This design was run with modified .lib files in place of the original ASAP7 PDK's. Gate delays, capacitances and power were changed (see the excerpt below), so these are not the results of the original ASAP7. The PDK's .lef, .gds and wire RC files are unchanged.

===== src/rtl/countdown_timer.sv =====
// Countdown-timer engine for the clock's COUNT mode: edits a BCD preset, counts the
// remaining time down once per 1 Hz tick and signals expiry to the light driver.
module countdown_timer #(
   parameter int MAX_HOUR = 23
) (
   input  logic        clk_sys,
   input  logic        rstn,
   input  logic        tick_1hz,
   input  logic        active,
   input  logic [4:0]  button,
   input  logic        start,
   output logic [19:0] time_out,
   output logic [2:0]  cursor,
   output logic [1:0]  tmr_state,
   output logic        expired,
   output logic        ringing
);

   typedef enum logic [1:0] {
      EDIT  = 2'b00,
      RUN   = 2'b01,
      PAUSE = 2'b10,
      DONE  = 2'b11
   } state_t;

   // Hour limits split into BCD digits: tens of the top hour and its units digit.
   localparam logic [1:0] HH_MAX = 2'(MAX_HOUR / 10);
   localparam logic [3:0] HL_TOP = 4'(MAX_HOUR % 10);

   state_t      state, state_n;
   logic [19:0] preset, preset_n;
   logic [19:0] remain, remain_n;
   logic [19:0] remain_dec;
   logic [2:0]  cursor_n;
   logic        btn_up, btn_left, btn_down, btn_right, btn_any, go;

   function automatic logic [19:0] edit_digit(input logic [19:0] t, input logic [2:0] pos,
                                              input logic up);
      logic [3:0] sl, ml, hl;
      logic [2:0] sh, mh;
      logic [1:0] hh;
      {hh, hl, mh, ml, sh, sl} = t;
      case (pos)
         3'd0: sl = up ? ((sl == 4'd9) ? 4'd0 : sl + 4'd1) : ((sl == 4'd0) ? 4'd9 : sl - 4'd1);
         3'd1: sh = up ? ((sh == 3'd5) ? 3'd0 : sh + 3'd1) : ((sh == 3'd0) ? 3'd5 : sh - 3'd1);
         3'd2: ml = up ? ((ml == 4'd9) ? 4'd0 : ml + 4'd1) : ((ml == 4'd0) ? 4'd9 : ml - 4'd1);
         3'd3: mh = up ? ((mh == 3'd5) ? 3'd0 : mh + 3'd1) : ((mh == 3'd0) ? 3'd5 : mh - 3'd1);
         3'd4: begin
            if (up)
               hl = (hl == 4'd9 || (hh == HH_MAX && hl == HL_TOP)) ? 4'd0 : hl + 4'd1;
            else
               hl = (hl == 4'd0) ? ((hh == HH_MAX) ? HL_TOP : 4'd9) : hl - 4'd1;
         end
         3'd5: begin
            // The tens digit is wrapped so that the hour never exceeds MAX_HOUR.
            if (up)
               hh = (hh == HH_MAX || (hh == HH_MAX - 2'd1 && hl > HL_TOP)) ? 2'd0 : hh + 2'd1;
            else
               hh = (hh == 2'd0) ? ((hl > HL_TOP) ? HH_MAX - 2'd1 : HH_MAX) : hh - 2'd1;
         end
         default: ;
      endcase
      return {hh, hl, mh, ml, sh, sl};
   endfunction

   function automatic logic [19:0] bcd_dec(input logic [19:0] t);
      logic [3:0] sl, ml, hl;
      logic [2:0] sh, mh;
      logic [1:0] hh;
      logic       b;
      {hh, hl, mh, ml, sh, sl} = t;
      b = (t != 20'h0);
      if (b) begin if (sl == 4'd0) sl = 4'd9; else begin sl = sl - 4'd1; b = 1'b0; end end
      if (b) begin if (sh == 3'd0) sh = 3'd5; else begin sh = sh - 3'd1; b = 1'b0; end end
      if (b) begin if (ml == 4'd0) ml = 4'd9; else begin ml = ml - 4'd1; b = 1'b0; end end
      if (b) begin if (mh == 3'd0) mh = 3'd5; else begin mh = mh - 3'd1; b = 1'b0; end end
      if (b) begin if (hl == 4'd0) hl = 4'd9; else begin hl = hl - 4'd1; b = 1'b0; end end
      if (b) hh = hh - 2'd1;
      return {hh, hl, mh, ml, sh, sl};
   endfunction

   assign btn_up    = active & button[4];
   assign btn_left  = active & button[3];
   assign btn_down  = active & button[1];
   assign btn_right = active & button[0];
   assign btn_any   = active & |(button & 5'b11011);
   assign go        = active & start;
   assign remain_dec = bcd_dec(remain);

   always_comb begin
      state_n  = state;
      preset_n = preset;
      remain_n = remain;
      cursor_n = cursor;
      case (state)
         EDIT: begin
            if (go && preset != 20'h0) begin
               state_n  = RUN;
               remain_n = preset;
            end else if (btn_left) begin
               cursor_n = (cursor == 3'd5) ? 3'd0 : cursor + 3'd1;
            end else if (btn_right) begin
               cursor_n = (cursor == 3'd0) ? 3'd5 : cursor - 3'd1;
            end else if (btn_up || btn_down) begin
               preset_n = edit_digit(preset, cursor, btn_up);
            end
         end
         RUN: begin
            // DOWN beats everything; reaching zero beats a simultaneous pause request.
            if (btn_down) begin
               state_n  = EDIT;
               remain_n = 20'h0;
            end else begin
               if (tick_1hz) remain_n = remain_dec;
               if (tick_1hz && remain_dec == 20'h0) state_n = DONE;
               else if (go) state_n = PAUSE;
            end
         end
         PAUSE: begin
            if (btn_down) begin
               state_n  = EDIT;
               remain_n = 20'h0;
            end else if (go) begin
               state_n = RUN;
            end
         end
         DONE: begin
            if (go || btn_any) state_n = EDIT;
         end
         default: state_n = EDIT;
      endcase
      if (state_n != EDIT) cursor_n = 3'd0;
   end

   always_ff @(posedge clk_sys) begin
      if (!rstn) begin
         state    <= EDIT;
         preset   <= 20'h0;
         remain   <= 20'h0;
         cursor   <= 3'd0;
         time_out <= 20'h0;
         expired  <= 1'b0;
         ringing  <= 1'b0;
      end else begin
         state    <= state_n;
         preset   <= preset_n;
         remain   <= remain_n;
         cursor   <= cursor_n;
         time_out <= (state_n == EDIT) ? preset_n : remain_n;
         expired  <= (state_n == DONE) && (state != DONE);
         ringing  <= (state_n == DONE);
      end
   end

   assign tmr_state = state;

endmodule


===== config.mk =====
export PLATFORM = asap7
export DESIGN_NAME = countdown_timer
export DESIGN_NICKNAME = d
export VERILOG_FILES = /design/src/rtl/countdown_timer.sv
export SDC_FILE = /design/constraint.sdc
export NUM_CORES = 1
export LEC_CHECK = 0
export BUFFER_PORTS_ARGS = -buffer_cell BUFx4_ASAP7_75t_R
export CAP_MARGIN = 20
export CORE_MARGIN = 1
export CORE_UTILIZATION = 57
export CORNER = TC
export CTS_BUF_LIST = BUFx4_ASAP7_75t_R BUFx8_ASAP7_75t_R
export DETAILED_ROUTE_END_ITERATION = 8
export PLACE_DENSITY = 0.86
export SKIP_CTS_REPAIR_TIMING = 1
export SLEW_MARGIN = 15
export SYNTH_ARGS = -nofsm -noshare
export SYNTH_HDL_FRONTEND = slang
export SYNTH_SLANG_ARGS = --single-unit
export TC_NLDM_LIB_FILES = /design/modified/asap7sc7p5t_AO_RVT_TT_nldm_211120.lib /design/modified/asap7sc7p5t_INVBUF_RVT_TT_nldm_220122.lib /design/modified/asap7sc7p5t_OA_RVT_TT_nldm_211120.lib /design/modified/asap7sc7p5t_SIMPLE_RVT_TT_nldm_211120.lib /design/modified/asap7sc7p5t_SEQ_RVT_TT_nldm_220123.lib

===== constraint.sdc =====
# times in ps, capacitances in fF
create_clock -name clk_sys -period 790 [get_ports clk_sys]
set_input_delay 158 -clock clk_sys [delete_from_list [all_inputs] [get_ports clk_sys]]
set_output_delay 158 -clock clk_sys [all_outputs]
set_load 1 [all_outputs]

===== asap7_excerpts/config.mk =====
# Excerpt of asap7/config.mk
# The design's config.mk overrides what is set with ?=.
export DONT_USE_CELLS          = *x1p*_ASAP7* *xp*_ASAP7*
export DONT_USE_CELLS          += SDF* ICG*
export PLACE_DENSITY ?= 0.60
export MIN_ROUTING_LAYER       ?= M2
export MIN_CLK_ROUTING_LAYER   ?= M4
export MAX_ROUTING_LAYER       ?= M7

===== asap7_excerpts/tech.lef =====
# Excerpt of asap7/lef/asap7_tech_1x_201209.lef
LAYER M1
  TYPE ROUTING ;
  DIRECTION VERTICAL ;
  PITCH 0.036 ;
  WIDTH 0.018 ;
END M1
LAYER M2
  TYPE ROUTING ;
  DIRECTION HORIZONTAL ;
  WIDTH 0.018 ;
  PITCH 0.045 0.036 ;
END M2
LAYER M3
  TYPE ROUTING ;
  DIRECTION VERTICAL ;
  PITCH 0.036 ;
  WIDTH 0.018 ;
END M3
LAYER M4
  TYPE ROUTING ;
  DIRECTION HORIZONTAL ;
  PITCH 0.048 ;
  WIDTH 0.024 ;
END M4
LAYER M5
  TYPE ROUTING ;
  DIRECTION VERTICAL ;
  PITCH 0.048 ;
  WIDTH 0.024 ;
END M5
LAYER M6
  TYPE ROUTING ;
  DIRECTION HORIZONTAL ;
  PITCH 0.064 ;
  WIDTH 0.032 ;
END M6
LAYER M7
  TYPE ROUTING ;
  DIRECTION VERTICAL ;
  PITCH 0.064 ;
  WIDTH 0.032 ;
  TYPE ROUTING ;
  DIRECTION VERTICAL ;
END M7
# Excerpt of asap7/lef/asap7sc7p5t_28_R_1x_220121a.lef
SITE asap7sc7p5t
  CLASS CORE ;
  SIZE 0.054 BY 0.270 ;
END asap7sc7p5t

===== asap7_excerpts/setRC.tcl =====
# Excerpt of asap7/setRC.tcl
# Resistance in kohm and capacitance in fF, per um of wire. Final timing uses extracted values instead.
set_layer_rc -layer M2 -resistance 4.62311E-02 -capacitance 1.84542E-01
set_layer_rc -layer M3 -resistance 3.63251E-02 -capacitance 1.53955E-01
set_layer_rc -layer M4 -resistance 2.03083E-02 -capacitance 1.89434E-01
set_layer_rc -layer M5 -resistance 1.93005E-02 -capacitance 1.71593E-01
set_layer_rc -layer M6 -resistance 1.18619E-02 -capacitance 1.76146E-01
set_layer_rc -layer M7 -resistance 1.25311E-02 -capacitance 1.47030E-01
set_wire_rc -signal -resistance 3.23151E-02 -capacitance 1.73323E-01
set_wire_rc -clock -resistance 5.13971E-02 -capacitance 1.44549E-01

===== asap7_excerpts/modified/cells.lib =====
/* modified .lib: these are not the original PDK's values */
/* An excerpt, not the whole library; the values are the modified ones that the flow read. Cells:
   for some kinds of gate, the type with the most total area after synthesis of run 1. It also
   covers part of the worst setup path after layout of run 1. Some of that path's arcs have their
   delay table, with only the index points near the path's slews and loads. Of an arc's conditions,
   only those that set its delay on the path are kept. The other tables are samples, cut to their
   first index points. Units and nominal conditions, the same in each file, are given once.
   Everything else is left out. */
/* /design/modified/asap7sc7p5t_AO_RVT_TT_nldm_211120.lib (modified) */
library (asap7sc7p5t_AO_RVT_TT_nldm_211120) {
  delay_model : table_lookup;
  capacitive_load_unit (1,ff);
  leakage_power_unit : "1pW";
  time_unit : "1ps";
  voltage_unit : "1V";
  nom_voltage : 0.7;
  lu_table_template (delay_template_7x7_x1) {
    variable_1 : input_net_transition;
    variable_2 : total_output_net_capacitance;
  }
  power_lut_template (power_template_7x7_x1) {
    variable_1 : input_transition_time;
    variable_2 : total_output_net_capacitance;
  }
  cell (AO21x1_ASAP7_75t_R) {
    area : 0.08748;
    leakage_power () {
      value : 123.76;
    }
    pin (Y) {
      direction : output;
      function : "(A1 * A2) + (B)";
      max_capacitance : 46.08;
      internal_power () {
        related_pin : "B";
        when : "(!A1 * !A2)";
        rise_power (power_template_7x7_x1) {
          index_1 ("5, 10");
          index_2 ("0.72, 1.44");
          values ( \
            "0.0990506, 0.103023", \
            "0.0949738, 0.0987223" \
          );
        }
      }
    }
    pin (A1) {
      direction : input;
      capacitance : 0.461501;
    }
    pin (A2) {
      direction : input;
      capacitance : 0.473117;
    }
    pin (B) {
      direction : input;
      capacitance : 0.473712;
    }
  }
  cell (AOI21x1_ASAP7_75t_R) {
    area : 0.11664;
    pin (Y) {
      direction : output;
      function : "(!A1 * !B) + (!A2 * !B)";
      max_capacitance : 23.04;
      timing () {
        related_pin : "A2";
        timing_sense : negative_unate;
        timing_type : combinational;
        cell_fall (delay_template_7x7_x1) {
          index_1 ("20, 40, 80");
          index_2 ("5.76, 11.52");
          values ( \
            "37.3542, 60.9507", \
            "44.259, 67.8848", \
            "55.4888, 81.4931" \
          );
        }
      }
    }
    pin (A1) {
      direction : input;
      capacitance : 0.923392;
    }
    pin (A2) {
      direction : input;
      capacitance : 0.79953;
    }
    pin (B) {
      direction : input;
      capacitance : 0.941527;
    }
  }
}
/* /design/modified/asap7sc7p5t_INVBUF_RVT_TT_nldm_220122.lib (modified) */
library (asap7sc7p5t_INVBUF_RVT_TT_nldm_211120) {
  lu_table_template (delay_template_7x7_x1) {
    variable_1 : input_net_transition;
    variable_2 : total_output_net_capacitance;
  }
  cell (BUFx2_ASAP7_75t_R) {
    area : 0.0729;
    leakage_power () {
      value : 143.247;
    }
    pin (Y) {
      direction : output;
      function : "A";
      max_capacitance : 92.16;
      timing () {
        related_pin : "A";
        timing_sense : positive_unate;
        timing_type : combinational;
        cell_rise (delay_template_7x7_x1) {
          index_1 ("5, 10");
          index_2 ("1.44, 2.88");
          values ( \
            "22.9664, 27.4629", \
            "25.3772, 29.7792" \
          );
        }
      }
    }
    pin (A) {
      direction : input;
      capacitance : 0.432766;
    }
  }
  cell (INVx1_ASAP7_75t_R) {
    area : 0.04374;
    leakage_power () {
      value : 36.8343;
    }
    pin (Y) {
      direction : output;
      function : "!A";
      max_capacitance : 46.08;
      timing () {
        related_pin : "A";
        timing_sense : negative_unate;
        timing_type : combinational;
        cell_rise (delay_template_7x7_x1) {
          index_1 ("5, 10, 20");
          index_2 ("0.72, 1.44");
          values ( \
            "9.25558, 13.1873", \
            "11.6571, 15.5653", \
            "15.5349, 20.4599" \
          );
        }
      }
    }
    pin (A) {
      direction : input;
      capacitance : 0.68812;
    }
  }
}
/* /design/modified/asap7sc7p5t_OA_RVT_TT_nldm_211120.lib (modified) */
library (asap7sc7p5t_OA_RVT_TT_nldm_211120) {
  lu_table_template (delay_template_7x7_x1) {
    variable_1 : input_net_transition;
    variable_2 : total_output_net_capacitance;
  }
  cell (OA222x2_ASAP7_75t_R) {
    area : 0.17496;
    pin (Y) {
      direction : output;
      function : "(A1 * B1 * C1) + (A1 * B1 * C2) + (A1 * B2 * C1) + (A1 * B2 * C2) + (A2 * B1 * C1) + (A2 * B1 * C2) + (A2 * B2 * C1) + (A2 * B2 * C2)";
      max_capacitance : 92.16;
      timing () {
        related_pin : "C1";
        timing_sense : positive_unate;
        timing_type : combinational;
        when : "(A1 * A2 * B1 * B2 * !C2)";
        cell_fall (delay_template_7x7_x1) {
          index_1 ("80, 160");
          index_2 ("1.44, 2.88");
          values ( \
            "91.5358, 98.0879", \
            "118.363, 125.474" \
          );
        }
      }
    }
    pin (A1) {
      direction : input;
      capacitance : 0.58318;
    }
    pin (A2) {
      direction : input;
      capacitance : 0.539976;
    }
    pin (B1) {
      direction : input;
      capacitance : 0.539151;
    }
    pin (B2) {
      direction : input;
      capacitance : 0.493923;
    }
    pin (C1) {
      direction : input;
      capacitance : 0.542997;
    }
    pin (C2) {
      direction : input;
      capacitance : 0.510035;
    }
  }
  cell (OA22x2_ASAP7_75t_R) {
    area : 0.1458;
    leakage_power () {
      value : 143.125;
    }
    pin (Y) {
      direction : output;
      function : "(A1 * B1) + (A1 * B2) + (A2 * B1) + (A2 * B2)";
      max_capacitance : 92.16;
    }
    pin (A1) {
      direction : input;
      capacitance : 0.541763;
    }
    pin (A2) {
      direction : input;
      capacitance : 0.580004;
    }
    pin (B1) {
      direction : input;
      capacitance : 0.49515;
    }
    pin (B2) {
      direction : input;
      capacitance : 0.549112;
    }
  }
}
/* /design/modified/asap7sc7p5t_SIMPLE_RVT_TT_nldm_211120.lib (modified) */
library (asap7sc7p5t_SIMPLE_RVT_TT_nldm_211120) {
  lu_table_template (delay_template_7x7_x1) {
    variable_1 : input_net_transition;
    variable_2 : total_output_net_capacitance;
  }
  power_lut_template (power_template_7x7_x1) {
    variable_1 : input_transition_time;
    variable_2 : total_output_net_capacitance;
  }
  cell (AND2x2_ASAP7_75t_R) {
    area : 0.08748;
    leakage_power () {
      value : 232.168;
    }
    pin (Y) {
      direction : output;
      function : "(A * B)";
      max_capacitance : 92.16;
      internal_power () {
        related_pin : "B";
        rise_power (power_template_7x7_x1) {
          index_1 ("5, 10, 20");
          index_2 ("1.44, 2.88");
          values ( \
            "0.280155, 0.292838", \
            "0.274744, 0.287288", \
            "0.264997, 0.272277" \
          );
        }
      }
    }
    pin (A) {
      direction : input;
      capacitance : 0.420494;
    }
    pin (B) {
      direction : input;
      capacitance : 0.4579;
    }
  }
  cell (AND4x1_ASAP7_75t_R) {
    area : 0.10206;
    pin (Y) {
      direction : output;
      function : "(A * B * C * D)";
      max_capacitance : 46.08;
      timing () {
        related_pin : "A";
        timing_sense : positive_unate;
        timing_type : combinational;
        cell_rise (delay_template_7x7_x1) {
          index_1 ("20, 40, 80");
          index_2 ("0.72, 1.44, 2.88");
          values ( \
            "42.539, 48.3668, 58.2056", \
            "49.8372, 55.7535, 65.5998", \
            "59.9813, 65.9282, 75.9958" \
          );
        }
      }
    }
    pin (A) {
      direction : input;
      capacitance : 0.517319;
    }
    pin (B) {
      direction : input;
      capacitance : 0.480693;
    }
    pin (C) {
      direction : input;
      capacitance : 0.477894;
    }
    pin (D) {
      direction : input;
      capacitance : 0.493968;
    }
  }
  cell (NAND2x1_ASAP7_75t_R) {
    area : 0.08748;
    leakage_power () {
      value : 139.59;
    }
    pin (Y) {
      direction : output;
      function : "(!A) + (!B)";
      max_capacitance : 46.08;
      timing () {
        related_pin : "A";
        timing_sense : negative_unate;
        timing_type : combinational;
        cell_rise (delay_template_7x7_x1) {
          index_1 ("5, 10");
          index_2 ("0.72, 1.44, 2.88");
          values ( \
            "13.594, 17.4771, 25.0509", \
            "15.8412, 19.8517, 27.4002" \
          );
        }
      }
    }
    pin (A) {
      direction : input;
      capacitance : 0.910968;
    }
    pin (B) {
      direction : input;
      capacitance : 0.911105;
    }
  }
  cell (NOR2x1_ASAP7_75t_R) {
    area : 0.08748;
    leakage_power () {
      value : 59.0852;
    }
    pin (Y) {
      direction : output;
      function : "(!A * !B)";
      max_capacitance : 46.08;
      timing () {
        related_pin : "B";
        timing_sense : negative_unate;
        timing_type : combinational;
        cell_rise (delay_template_7x7_x1) {
          index_1 ("10, 20, 40, 80");
          index_2 ("0.72, 1.44, 2.88");
          values ( \
            "9.81058, 12.8567, 18.5561", \
            "12.4007, 15.9835, 21.8392", \
            "15.8324, 20.618, 28.1392", \
            "20.0993, 26.6216, 36.6638" \
          );
        }
      }
    }
    pin (A) {
      direction : input;
      capacitance : 0.791074;
    }
    pin (B) {
      direction : input;
      capacitance : 0.803572;
    }
  }
  cell (OR3x1_ASAP7_75t_R) {
    area : 0.08748;
    leakage_power () {
      value : 80.0171;
    }
    pin (Y) {
      direction : output;
      function : "(A) + (B) + (C)";
      max_capacitance : 46.08;
      timing () {
        related_pin : "A";
        timing_sense : positive_unate;
        timing_type : combinational;
        cell_rise (delay_template_7x7_x1) {
          index_1 ("5, 10");
          index_2 ("0.72, 1.44");
          values ( \
            "12.6395, 15.5467", \
            "14.2314, 17.1332" \
          );
        }
      }
    }
    pin (A) {
      direction : input;
      capacitance : 0.479122;
    }
    pin (B) {
      direction : input;
      capacitance : 0.44798;
    }
    pin (C) {
      direction : input;
      capacitance : 0.448212;
    }
  }
  cell (XNOR2x2_ASAP7_75t_R) {
    area : 0.16038;
    leakage_power () {
      value : 368.998;
    }
    pin (Y) {
      direction : output;
      function : "(A * B) + (!A * !B)";
      max_capacitance : 92.16;
      timing () {
        related_pin : "A";
        timing_sense : positive_unate;
        timing_type : combinational;
        when : "B";
        cell_rise (delay_template_7x7_x1) {
          index_1 ("5, 10");
          index_2 ("1.44, 2.88, 5.76");
          values ( \
            "29.0473, 33.9495, 42.368", \
            "30.5789, 35.4804, 43.9006" \
          );
        }
      }
    }
    pin (A) {
      direction : input;
      capacitance : 0.826757;
    }
    pin (B) {
      direction : input;
      capacitance : 0.799296;
    }
  }
}
/* /design/modified/asap7sc7p5t_SEQ_RVT_TT_nldm_220123.lib (modified) */
library (asap7sc7p5t_SEQ_RVT_TT_nldm_220123) {
  lu_table_template (delay_template_7x7) {
    variable_1 : input_net_transition;
    variable_2 : total_output_net_capacitance;
  }
  power_lut_template (passive_power_template_7x1) {
    variable_1 : input_transition_time;
  }
  cell (DFFHQNx1_ASAP7_75t_R) {
    area : 0.2916;
    leakage_power () {
      value : 328.524;
    }
    pin (QN) {
      direction : output;
      function : "IQN";
      max_capacitance : 46.08;
      timing () {
        related_pin : "CLK";
        timing_sense : non_unate;
        timing_type : rising_edge;
        cell_rise (delay_template_7x7) {
          index_1 ("20, 40");
          index_2 ("5.76, 11.52");
          values ( \
            "106.851, 139.23", \
            "114.255, 146.653" \
          );
        }
      }
    }
    pin (CLK) {
      direction : input;
      capacitance : 0.450999;
      internal_power () {
        when : "(!D * !QN)";
        fall_power (passive_power_template_7x1) {
          index_1 ("5, 10, 20");
          values ( \
            "0.556622, 0.553293, 0.547571" \
          );
        }
      }
    }
    pin (D) {
      direction : input;
      capacitance : 0.530881;
    }
    ff (IQN,IQNN) {
      clocked_on : "CLK";
      next_state : "!D";
    }
  }
}

Results with the modified .lib:
After elaboration in Yosys (flattened, before gate mapping)
Cells that the tools add are included.
- $add $sub $neg: 20
- $lt $le $gt $ge: 1
- equality and inequality tests: 18
- mux-type cells: 70
- bitwise logic cells: 8
- reduce and logical (&&, ||, !) cells: 31
- operator list (operator ; count):
    $mux 20 ; 10
    $mux 4 ; 19
    $pmux 20 s3 ; 1
    $mux 3 ; 16
    $reduce_bool 20->1 ; 2
    $mux 2 ; 13
    $logic_not 4->1 ; 6
    $sub 4x1->4 const B ; 6
    $logic_not 20->1 ; 1
    $logic_not 3->1 ; 5
    $sub 3x1->3 const B ; 5
    $add 4x1->4 const B ; 3
    $eq 3x3->1 const B ; 4
    $eq 4x4->1 const B ; 3
    $mux 1 ; 10
    $add 3x1->3 const B ; 3
    $eq 2x2->1 const B ; 4
    $pmux 2 s4 ; 1
    $and 1x1->1 ; 6
    $eq 3x2->1 const B ; 2
    $logic_not 2->1 ; 3
    $logic_and 1x1->1 ; 5
    $eq 2x1->1 const B ; 2
    $eq 4x2->1 const B ; 1
    11 further kinds ; 17
- flip-flop bits (word level): 67
- input port bits: 10

Logic depth before layout (Yosys ltp)
Gate-level depths: netlist of run 1.
- depth after elaboration: 15
- depth in mapped cells: 10
- depth with buffers taken out: 7

Worst setup path before layout of run 1
OpenSTA, ideal clock, no wires.
- kind: in2reg
- start point: input active
- end point: register time_out[0]
- arrival time: 525.7 ps
- required time: 760.8 ps
- slack: 235.1 ps
- cell stages on the path: 9
- path buffers: 2
- cell sequence: BUFx2 BUFx2 OAI21x1 AND5x1 AOI21x1 NAND2x1 AOI21x1 OAI21x1 OA22x2
- word-level cells in the longest chain between the ends: 9
- ends and longest elaborated chain (what ; RTL line ; RTL):
    start: declaration ; 9 ; input logic active,
    $and 1x1->1 ; 82 ; assign btn_up = active & button[4];
    $mux 4 ; 44 ; 3'd0: sl = up ? ((sl == 4'd9) ? 4'd0 : sl + 4'd1) : ((sl == 4'd0) ? 4'd9 : sl - 4'd1);
    $mux 4 ; 43 ; case (pos)
    $mux 20 ; 104 ; end else if (btn_up || btn_down) begin
    $mux 20 ; 102 ; end else if (btn_right) begin
    $mux 20 ; 100 ; end else if (btn_left) begin
    $mux 20 ; 97 ; if (go && preset != 20'h0) begin
    $mux 20 ; 95 ; case (state)
    $mux 20 (*) ; 149 ; time_out <= (state_n == EDIT) ? preset_n : remain_n;
    end signal: assignment ; 149 ;
    end: declaration ; 12 ; output logic [19:0] time_out,
Every way passes the cells marked *; elsewhere a longest branch is shown, timed or not.
A chain may end at the register's enable or synchronous reset.

Final worst setup path of run 1
- start point: register preset[16]
- end point: register time_out[1]
- word-level cells in the longest chain between the ends: 6
- ends and longest elaborated chain (what ; RTL line ; RTL):
    start: declaration ; 31 ; logic [19:0] preset, preset_n;
    start signal: assignment ; 146 ; preset <= preset_n;
    $reduce_bool 20->1 (*) ; 97 ;
    $logic_and 1x1->1 (*) ; 97 ;
    $mux 2 ; 97 ;
    $pmux 2 s4 ; 95 ;
    $logic_not 2->1 ; 149 ;
    $mux 20 (*) ; 149 ;
Marks and branches as above.

Cells and area after synthesis of run 1, for the excerpt's cell types
- cells by type (library cell ; count ; area (µm²)):
    DFFHQNx1 ; 67 ; 19.537
    AO21x1 ; 50 ; 4.374
    AND2x2 ; 40 ; 3.499
    INVx1 ; 74 ; 3.237
    AOI21x1 ; 24 ; 2.799
    BUFx2 ; 36 ; 2.624
    OA22x2 ; 17 ; 2.479
    NAND2x1 ; 26 ; 2.274
    AND4x1 ; 21 ; 2.143
    NOR2x1 ; 20 ; 1.750
    XNOR2x2 ; 10 ; 1.604
    OR3x1 ; 11 ; 0.962
    OA222x2 ; 2 ; 0.350
    types not in the excerpt (29) ; 190 ; 23.168
    total ; 588 ; 70.800

Worst setup path after layout of run 1, arc by arc
Loads are pin plus wire capacitance. Wire resistance can move a delay away from a plain table lookup.
- kind: reg2reg
- clock arrival at the launching flip-flop: 86.2 ps
- arcs (library cell ; timing arc ; edge in and out ; wire delay to the input (ps) ; slew at the input (ps) ; load capacitance (fF) ; arc delay (ps)):
    DFFHQNx1 ; CLK->QN ; rise->rise ; 0.0 ; 30.5 ; 8.33 ; 124.9
    AND3x1 ; C->Y ; rise->rise ; 0.6 ; 116.8 ; 3.19 ; 68.1
    AND4x1 ; A->Y ; rise->rise ; 0.2 ; 50.4 ; 1.61 ; 59.5
    AOI21x1 ; A2->Y ; rise->fall ; 0.2 ; 32.6 ; 8.90 ; 54.2
    OA21x2 ; A2->Y ; fall->fall ; 0.2 ; 91.8 ; 20.04 ; 130.4
    OA222x2 ; C1->Y ; fall->fall ; 5.7 ; 136.3 ; 0.89 ; 107.7
    NOR2x1 ; B->Y ; fall->rise ; 0.1 ; 25.4 ; 1.53 ; 17.6
    OA22x2 ; B2->Y ; rise->rise ; 0.2 ; 28.0 ; 0.59 ; 42.1
- arrival time: 698.0 ps
- required time: 857.7 ps
- slack: 159.7 ps

Results with the modified .lib:
==> flow_metrics.env, run 1 <==
export IMPL_power_density_mw_per_mm2=3680
export IMPL_p_switching_w=0.0000817
export IMPL_drive_above_1_share_pct=31.1
export IMPL_worstSetupPathType="reg2reg"
export IMPL_syn_area_um2=70.8
export IMPL_ant_nets=0
export IMPL_place_ws_ps=163
export IMPL_end_kind="register"
export IMPL_power_share_clock_pct=24.8
export IMPL_synthTopCellsByArea="DFFHQNx1 28%, AO21x1 6.2%, AND2x2 4.9%"
export IMPL_maxCapViolCount=0
export IMPL_finalWirelength_um=1450
export IMPL_clock_skew_final_ps=6.29
export IMPL_synthFlopType="DFFHQNx1"
export IMPL_fmax_mhz=1590
export IMPL_synth_ff_latch_count=67
export IMPL_core_area_um2=120
export IMPL_netlist_area_leader_share_pct=27.6
export IMPL_outcome="finished clean"
export IMPL_vias=5489
export IMPL_dieWidth_um=13.1
export IMPL_clkTransAtPathRegs_ps=31
export IMPL_synth_top_area_cell="DFFHQNx1"
export IMPL_drtIter0Drc=157
export IMPL_ys_warn_count=1
export IMPL_multi_input_area_um2=42.4
export IMPL_grt_max_degree=28
export IMPL_worst_slack_ps=160
export IMPL_clkLatencyLatePin_ps=86
export IMPL_postLayoutCoreUtil_pct=60.8
export IMPL_drv_slew=0
export IMPL_cts_root_buf="BUFx4"
export IMPL_nets=587
export IMPL_rows=40
export IMPL_avgSynthCellArea_um2=0.120
export IMPL_syn_to_final_growth_pct=2.68
export IMPL_syn_instance_count=588
export IMPL_grt_usage_pct=10.0
export IMPL_grt_overflow_total=0
export IMPL_wl_per_cell_um=2.19
export IMPL_numClockSinks=67
export IMPL_fillers=599
export IMPL_layout_commonest_cell="INVx1"
export IMPL_peakVddDrop_mv=1.76
export IMPL_hold_class="reg2reg"
export IMPL_vias_per_cell=8.29
export IMPL_pwr_share_comb_pct=31.2
export IMPL_grt_pass1_vias=4811
export IMPL_regArea_um2=19.5
export IMPL_pin_count=37
export IMPL_post_route_drc_count=0
export IMPL_worst_slew_margin_rel_pct=28.1
export IMPL_path_max_fanout=20
export IMPL_seq_area_frac_synth_pct=27.6
export IMPL_post_dp_hpwl_um=1060
export IMPL_period_minus_slack_ps=630
export IMPL_startpoint_type="register"
export IMPL_cts_inserted_buffers=9
export IMPL_setup_violations=0
export IMPL_max_slew_worst_pin_slew_ps=230
export IMPL_ys_types=42
export IMPL_leakage_nw=86.7
export IMPL_place_congestion=0.566
export IMPL_rsz0062_at_grt="no"
export IMPL_synthesis_nets=598
export IMPL_initial_core_util_pct=59.2
export IMPL_cp_required_ps=858
export IMPL_hold_viol=0
export IMPL_cts_buffer_depth=2
export IMPL_critPathArrivalTime_ps=698
export IMPL_synthArstFlopShare_pct=0
export IMPL_die_area_um2=173
export IMPL_final_cell_mix="74 x INVx1, 67 x DFFHQNx1, 50 x AO21x1, 46 x BUFx4, 40 x AND2x2"
export IMPL_seq_power_share_pct=44.0
export IMPL_firstDrtPassIters=4
export IMPL_io_buffers=35
export IMPL_cts_htree_levels=3
export IMPL_finalCritPeriodShare_pct=79.8
export IMPL_internal_power_w=0.000186
export IMPL_swShare_pct=30.5
export IMPL_dieHeight_um=13.1
export IMPL_tns_ps=0
export IMPL_num_antenna_cells=0
export IMPL_grt_first_pass_wirelength_um=2290
export IMPL_cts_tree="done"
## layer usage
layer / wire [um] / track usage (%)
M2: 492 / 23.1
M3: 721 / 20.4
M4: 206 / 2.44
M5: 32 / 2.54
M6: 0 / 0
M7: 0 / 0
## critical path: stages, from the launching register on
cell and delay [ps]:
DFFHQNx1 125, AND3x1 68, AND4x1 59, AOI21x1 54, OA21x2 130, OA222x2 108
NOR2x1 18, OA22x2 42
## final timing paths
path	from	endpoint	slack, ps	depth (start not counted)
hold / removal	preset[10]$_SDFF_PN0_	preset[10]$_SDFF_PN0_	129	2
setup reg to reg	preset[16]$_SDFF_PN0_	time_out[1]$_SDFF_PN0_	160	7
setup / recovery	preset[16]$_SDFF_PN0_	time_out[1]$_SDFF_PN0_	160	7
hold reg to reg	preset[10]$_SDFF_PN0_	preset[10]$_SDFF_PN0_	129	2
## area by class of cell
class                      count  area share [%]
clock buffer                  11            1.54
sequential                    67            26.9
multi-input combinational    388            58.3
tap                           80            3.21
inverter                      74            4.45
timing repair buffer          37            5.15
clock inverter                 5           0.461
## stage by stage
stage	total power (W)	hold WS (ps)	cell area (um^2)	std cells
3_5_place_dp	0.000205	127	71.2	646
6_report	0.000268	129	72.7	662
4_1_cts	0.000268	127	72.7	662
2_1_floorplan	0.000189	107	70.8	588
3_3_place_gp	0.000204	126	71.2	646
5_1_grt	0.000275	132	72.7	662
## cells by family (layout without fill, tap and decap cells)
| family | Yosys count | after routing | share of synthesized area [%] |
|---|---|---|---|
| flops | 67 | 67 | 27.6 |
| compound gates | 189 | 189 | 32.0 |
| simple gates | 189 | 189 | 25.6 |
| buf+inv | 133 | 127 | 12.5 |
| xor+xnor | 10 | 10 | 2.27 |
## cell usage after synthesis, types with 2 or more instances
cell type / instances
BUFx6f: 13
OR5x1: 8
OAI22x1: 8
OA22x2: 17
AND3x1: 28
AO221x1: 3
BUFx2: 36
AND4x2: 5
AO31x2: 4
OR2x2: 4
AND5x1: 12
NAND2x1: 26
AND4x1: 21
DFFHQNx1: 67
OA211x2: 17
AO32x1: 3
AOI22x1: 14
OA222x2: 2
INVx1: 74
XNOR2x2: 10
AO21x1: 50
AND2x2: 40
OR4x1: 7
NAND3x1: 4
AOI211x1: 3
BUFx3: 3
NOR2x1: 20
OR3x1: 11
OA21x2: 24
OAI21x1: 15
AOI21x1: 24
BUFx4f: 5
## power groups by stage
stage               Sequential, W  Clock [W]  Combinational (W)
finish                   0.000118  0.0000665          0.0000834
global route             0.000118  0.0000702          0.0000869
CTS                      0.000118  0.0000667          0.0000831
detailed placement       0.000122          0          0.0000828
global placement         0.000122          0          0.0000821
floorplan                0.000118          0          0.0000713
## sequential cells by signal, indices dropped and copies added, names as in the netlist
signal / flops
preset: 20
ringing: 1
tmr_state: 2
remain: 20
cursor: 3
time_out: 20
expired: 1
Power figures use the tool's default switching activity.
==> run 2, diff against run 1 <==
- clock period: 790 -> 620 ps (I/O delays scaled with it)
Results with the modified .lib:
==> run 2 against run 1 <==
Clock skew down 1.1 ps. Sequential share of layout area is 0.92 points lower. Sequential cell count is the same. Design area is 3.5% higher. Routed wire length rose by 4.8%. Count of clock-buffer cells in the layout rose by 1. Register-to-register slack got worse by 140 ps. Critical path depth unchanged. Critical endpoint is now time_out[15]$_SDFF_PN0_. Largest cell class unchanged. Highest routed layer unchanged.
==> flow_metrics.env, run 2 (synthesis results as in run 1) <==
export IMPL_outcome="finished clean"
export IMPL_cp_required_ps=680
export IMPL_crit_family="compound AO/OA/AOI/OAI gates"
export IMPL_cts_inserted_buffers=9
export IMPL_p_switching_w=0.000102
export IMPL_pin_count=37
export IMPL_hold_class="in2reg"
export IMPL_grt_overflow_total=0
export IMPL_maxCapViolCount=0
export IMPL_leakage_nw=93.0
export IMPL_dieHeight_um=13.1
export IMPL_grt_pass1_vias=5011
export IMPL_grt_first_pass_wirelength_um=2410
export IMPL_clkLatencyLatePin_ps=84
export IMPL_syn_to_final_growth_pct=6.30
export IMPL_period_minus_slack_ps=597
export IMPL_seq_power_share_pct=42.5
export IMPL_cts_tree="done"
export IMPL_finalWirelength_um=1520
export IMPL_ant_nets=0
export IMPL_layout_commonest_cell="INVx1"
export IMPL_core_area_um2=120
export IMPL_postLayoutCoreUtil_pct=63.0
export IMPL_io_buffers=35
export IMPL_startpoint_type="register"
export IMPL_critPathArrivalTime_ps=657
export IMPL_slowest_stage="AO21x1"
export IMPL_drtIter0Drc=145
export IMPL_rows=40
export IMPL_cts_root_buf="BUFx4"
export IMPL_wl_per_cell_um=2.21
export IMPL_initial_core_util_pct=59.2
export IMPL_die_area_um2=173
export IMPL_grt_usage_pct=10.6
export IMPL_power_share_clock_pct=26.2
export IMPL_nets=615
export IMPL_vias=5566
export IMPL_slowest_delay_ps=98
export IMPL_hold_viol=0
export IMPL_tns_ps=0
export IMPL_place_congestion=0.579
export IMPL_post_dp_hpwl_um=1140
export IMPL_dp_cells=674
export IMPL_cp_cell_sequence="AND3x1 -> NAND3x1 -> OA211x2 -> OA211x2 -> AO21x1 -> AO21x1 -> AOI22x1"
export IMPL_internal_power_w=0.000248
export IMPL_cp_num_buf_inv=0
export IMPL_num_antenna_cells=0
export IMPL_cts_buffer_depth=2
export IMPL_finalCritPeriodShare_pct=96.3
export IMPL_worstSetupPathType="reg2reg"
export IMPL_end_kind="register"
export IMPL_rsz0062_at_grt="no"
export IMPL_numClockSinks=67
export IMPL_vias_per_cell=8.09
export IMPL_drv_slew=0
export IMPL_swShare_pct=29.2
export IMPL_worst_slew_margin_rel_pct=42.1
export IMPL_setup_violations=0
export IMPL_pwr_share_comb_pct=31.2
export IMPL_power_density_mw_per_mm2=4660
export IMPL_path_max_fanout=11
export IMPL_drive_above_1_share_pct=34.0
export IMPL_layout_cells_non_filler=688
export IMPL_dieWidth_um=13.1
export IMPL_peakVddDrop_mv=2.11
export IMPL_clkTransAtPathRegs_ps=29
export IMPL_post_route_drc_count=0
export IMPL_max_slew_worst_pin_slew_ps=185
export IMPL_final_cell_mix="74 x INVx1, 67 x DFFHQNx1, 50 x AO21x1, 44 x BUFx4, 40 x AND2x2"
export IMPL_firstDrtPassIters=4
export IMPL_cts_htree_levels=3
export IMPL_fmax_mhz=1680
export IMPL_grt_max_degree=24
export IMPL_totalPowerFinal_w=0.000350
export IMPL_clock_skew_final_ps=5.16
export IMPL_reg_top3="preset x20, remain x20, time_out x20"
## run 2: changes by cell type in the layout (fill, tap and decap cells not counted), sizes merged
cell and delta:
INV -3, BUF +29
## run 2: routing by layer
| metal | global-route usage [%] | vias up | wire, um |
|---|---|---|---|
| M7 | 0 | - | 0 |
| M1 | - | 2113 | - |
| M3 | 21.5 | 463 | 765 |
| M6 | 0 | 0 | 0 |
| M2 | 23.5 | 2937 | 506 |
| M4 | 3.86 | 53 | 209 |
| M5 | 2.84 | 0 | 39 |
## run 2: area by class of cell
type	instances	area (um^2)
Clock inverter	2	0.131
Sequential cell	67	19.5
Timing Repair Buffer	65	6.20
Fill cell	634	44.3
Tap cell	80	2.33
Clock buffer	12	1.44
Multi-Input combinational cell	388	42.4
Inverter	74	3.24
## run 2: power by group through the flow
stage / sequential, W / combinational (W) / clock [W]
2_1_floorplan: 0.000150 / 0.0000908 / 0
3_3_place_gp: 0.000155 / 0.000107 / 0
3_5_place_dp: 0.000155 / 0.000109 / 0
4_1_cts: 0.000149 / 0.000109 / 0.0000922
5_1_grt: 0.000150 / 0.000114 / 0.0000962
6_report: 0.000149 / 0.000109 / 0.0000920
## run 2: final timing paths
kind	depth (start not counted)	slack [ps]	end	startpoint
max reg2reg	7	23	time_out[15]$_SDFF_PN0_	remain[4]$_SDFF_PN0_
min reg2reg	2	128	preset[5]$_SDFF_PN0_	preset[4]$_SDFF_PN0_
min	2	106	tmr_state[0]$_SDFF_PN0_	rstn
max	7	23	time_out[15]$_SDFF_PN0_	remain[4]$_SDFF_PN0_
## run 2: metrics by stage
stage	cell area (um^2)	setup slack, ps	hold WS [ps]
after floorplan	70.8	99.1	107
after global placement	73.7	48.4	125
after detailed placement	73.7	40.4	127
after CTS	75.3	30.4	102
after global routing	75.3	6.51	99.8
final	75.3	23.1	106
==> run 3, diff against run 2 <==
- BUFFER_PORTS_ARGS: -buffer_cell BUFx4_ASAP7_75t_R -> not set
- DONT_BUFFER_PORTS: not set -> 1
- PLACE_DENSITY: 0.86 -> 0.83
- REMOVE_ABC_BUFFERS: not set -> 1
- clock period: 620 -> 750 ps (I/O delays scaled with it)
Results with the modified .lib:
==> run 3 against run 2 <==
Die area did not move. Clock power fell by 24%. Non-clock buffer count fell by 63. Count of clock-buffer cells in the layout fell by 2. Hold slack got worse by 39 ps. Routed wire length fell by 5.1%. Sequential share of layout area rose by 2.3 points. Power fell by 24%. Utilization fell by 5.2 points. Critical path type unchanged.
==> flow_metrics.env, run 3 (synthesis results as in run 1) <==
export IMPL_finalWirelength_um=1440
export IMPL_fmax_mhz=1570
export IMPL_cts_root_buf="BUFx4"
export IMPL_nets=552
export IMPL_cts_htree_levels=3
export IMPL_die_area_um2=173
export IMPL_end_kind="register"
export IMPL_tns_ps=0
export IMPL_rsz0062_at_grt="no"
export IMPL_hold_class="in2reg"
export IMPL_outcome="finished clean"
export IMPL_vias_per_cell=8.33
export IMPL_syn_to_final_growth_pct=-2.41
export IMPL_firstDrtPassIters=4
export IMPL_totalPowerFinal_w=0.000265
export IMPL_power_density_mw_per_mm2=3840
export IMPL_post_dp_hpwl_um=1030
export IMPL_critPathArrivalTime_ps=702
export IMPL_final_cell_area_um2=69.1
export IMPL_setup_violations=0
export IMPL_ant_nets=0
export IMPL_cts_inserted_buffers=9
export IMPL_grt_first_pass_wirelength_um=2290
export IMPL_max_slew_worst_pin_slew_ps=236
export IMPL_min_from="rstn"
export IMPL_startpoint_type="register"
export IMPL_peakVddDrop_mv=2.19
export IMPL_io_buffers=0
export IMPL_place_ws_ps=130
export IMPL_grt_overflow_total=0
export IMPL_wl_per_cell_um=2.31
export IMPL_maxCapViolCount=0
export IMPL_grt_usage_pct=10.1
export IMPL_cp_required_ps=817
export IMPL_initial_core_util_pct=59.2
export IMPL_final_cell_mix="74 x INVx1, 67 x DFFHQNx1, 50 x AO21x1, 40 x AND2x2, 28 x AND3x1"
export IMPL_cp_cell_sequence="AND3x1 -> AND4x1 -> AOI21x1 -> OA21x2 -> OA222x2 -> NOR2x1 -> OA22x2"
export IMPL_worst_slew_margin_rel_pct=26.4
export IMPL_pin_count=37
export IMPL_hold_viol=0
export IMPL_clock_skew_final_ps=5.59
export IMPL_worst_slack_ps=114
export IMPL_drive_above_1_share_pct=26.6
export IMPL_grt_max_degree=28
export IMPL_numClockSinks=67
export IMPL_crit_family="compound AO/OA/AOI/OAI gates"
export IMPL_core_area_um2=120
export IMPL_placed_area_um2=67.7
export IMPL_cts_tree="done"
export IMPL_r2r_start="preset[16]$_SDFF_PN0_"
export IMPL_reg_top3="preset x20, remain x20, time_out x20"
export IMPL_dieWidth_um=13.1
export IMPL_slowest_delay_ps=130
export IMPL_cp_num_buf_inv=0
export IMPL_drtIter0Drc=154
export IMPL_post_route_drc_count=0
export IMPL_period_minus_slack_ps=636
export IMPL_slowest_stage="OA21x2"
export IMPL_rows=40
export IMPL_leakage_nw=80.0
export IMPL_critPathLaunch="preset[16]$_SDFF_PN0_"
export IMPL_cts_buffer_depth=2
export IMPL_clkTransAtPathRegs_ps=30
export IMPL_worstSetupPathType="reg2reg"
export IMPL_num_antenna_cells=0
export IMPL_dieHeight_um=13.1
export IMPL_finalCritPeriodShare_pct=84.7
export IMPL_layout_commonest_cell="INVx1"
export IMPL_vias=5215
export IMPL_path_max_fanout=20
export IMPL_drv_slew=0
export IMPL_place_congestion=0.582
export IMPL_clkLatencyLatePin_ps=86
export IMPL_grt_pass1_vias=4713
[run 3: path summary, 6_finish.rpt]
path                            endpoint  slack [ps]  cells past startpoint
setup / recovery  time_out[1]$_SDFF_PN0_         114                      7
hold / removal      preset[3]$_SDFF_PN0_          67                      1
setup reg to reg  time_out[1]$_SDFF_PN0_         114                      7
hold reg to reg    preset[19]$_SDFF_PN0_         124                      3
[run 3: routing by layer]
layer	up-vias	wire, um	GRT usage, %
M2	2780	494	23.0
M1	1988	-	-
M7	-	0	0
M3	404	721	20.6
M4	41	184	2.67
M5	2	40	2.94
M6	0	2	0
[run 3: worst register-to-register path, stage delays in order (launching register included)]
cell and delay, ps:
DFFHQNx1 124, AND3x1 73, AND4x1 63, AOI21x1 53
OA21x2 130, OA222x2 109, NOR2x1 20, OA22x2 45
[run 3: area by class of cell]
| class | instances | area [um^2] |
|---|---|---|
| Tap cell | 80 | 2.33 |
| Inverter | 74 | 3.24 |
| Fill cell | 643 | 50.5 |
| Timing Repair Buffer | 2 | 0.175 |
| Multi-Input combinational cell | 388 | 42.4 |
| Clock inverter | 5 | 0.335 |
| Sequential cell | 67 | 19.5 |
| Clock buffer | 10 | 1.09 |
[run 3: where the power goes]
group / internal [W] / leakage (nW) / switching, W
Combinational: 0.0000327 / 57.3 / 0.0000393
Clock: 0.0000324 / 1.62 / 0.0000371
Sequential: 0.000117 / 21.1 / 0.00000667
[run 3: per-stage QoR]
step	utilization, %	std cells	hold slack, ps
after floorplan	-	529	107
after global placement	56.6	611	121
after detailed placement	56.6	611	122
after CTS	57.8	626	65.4
after global routing	57.8	626	59.8
final	57.8	626	67.1
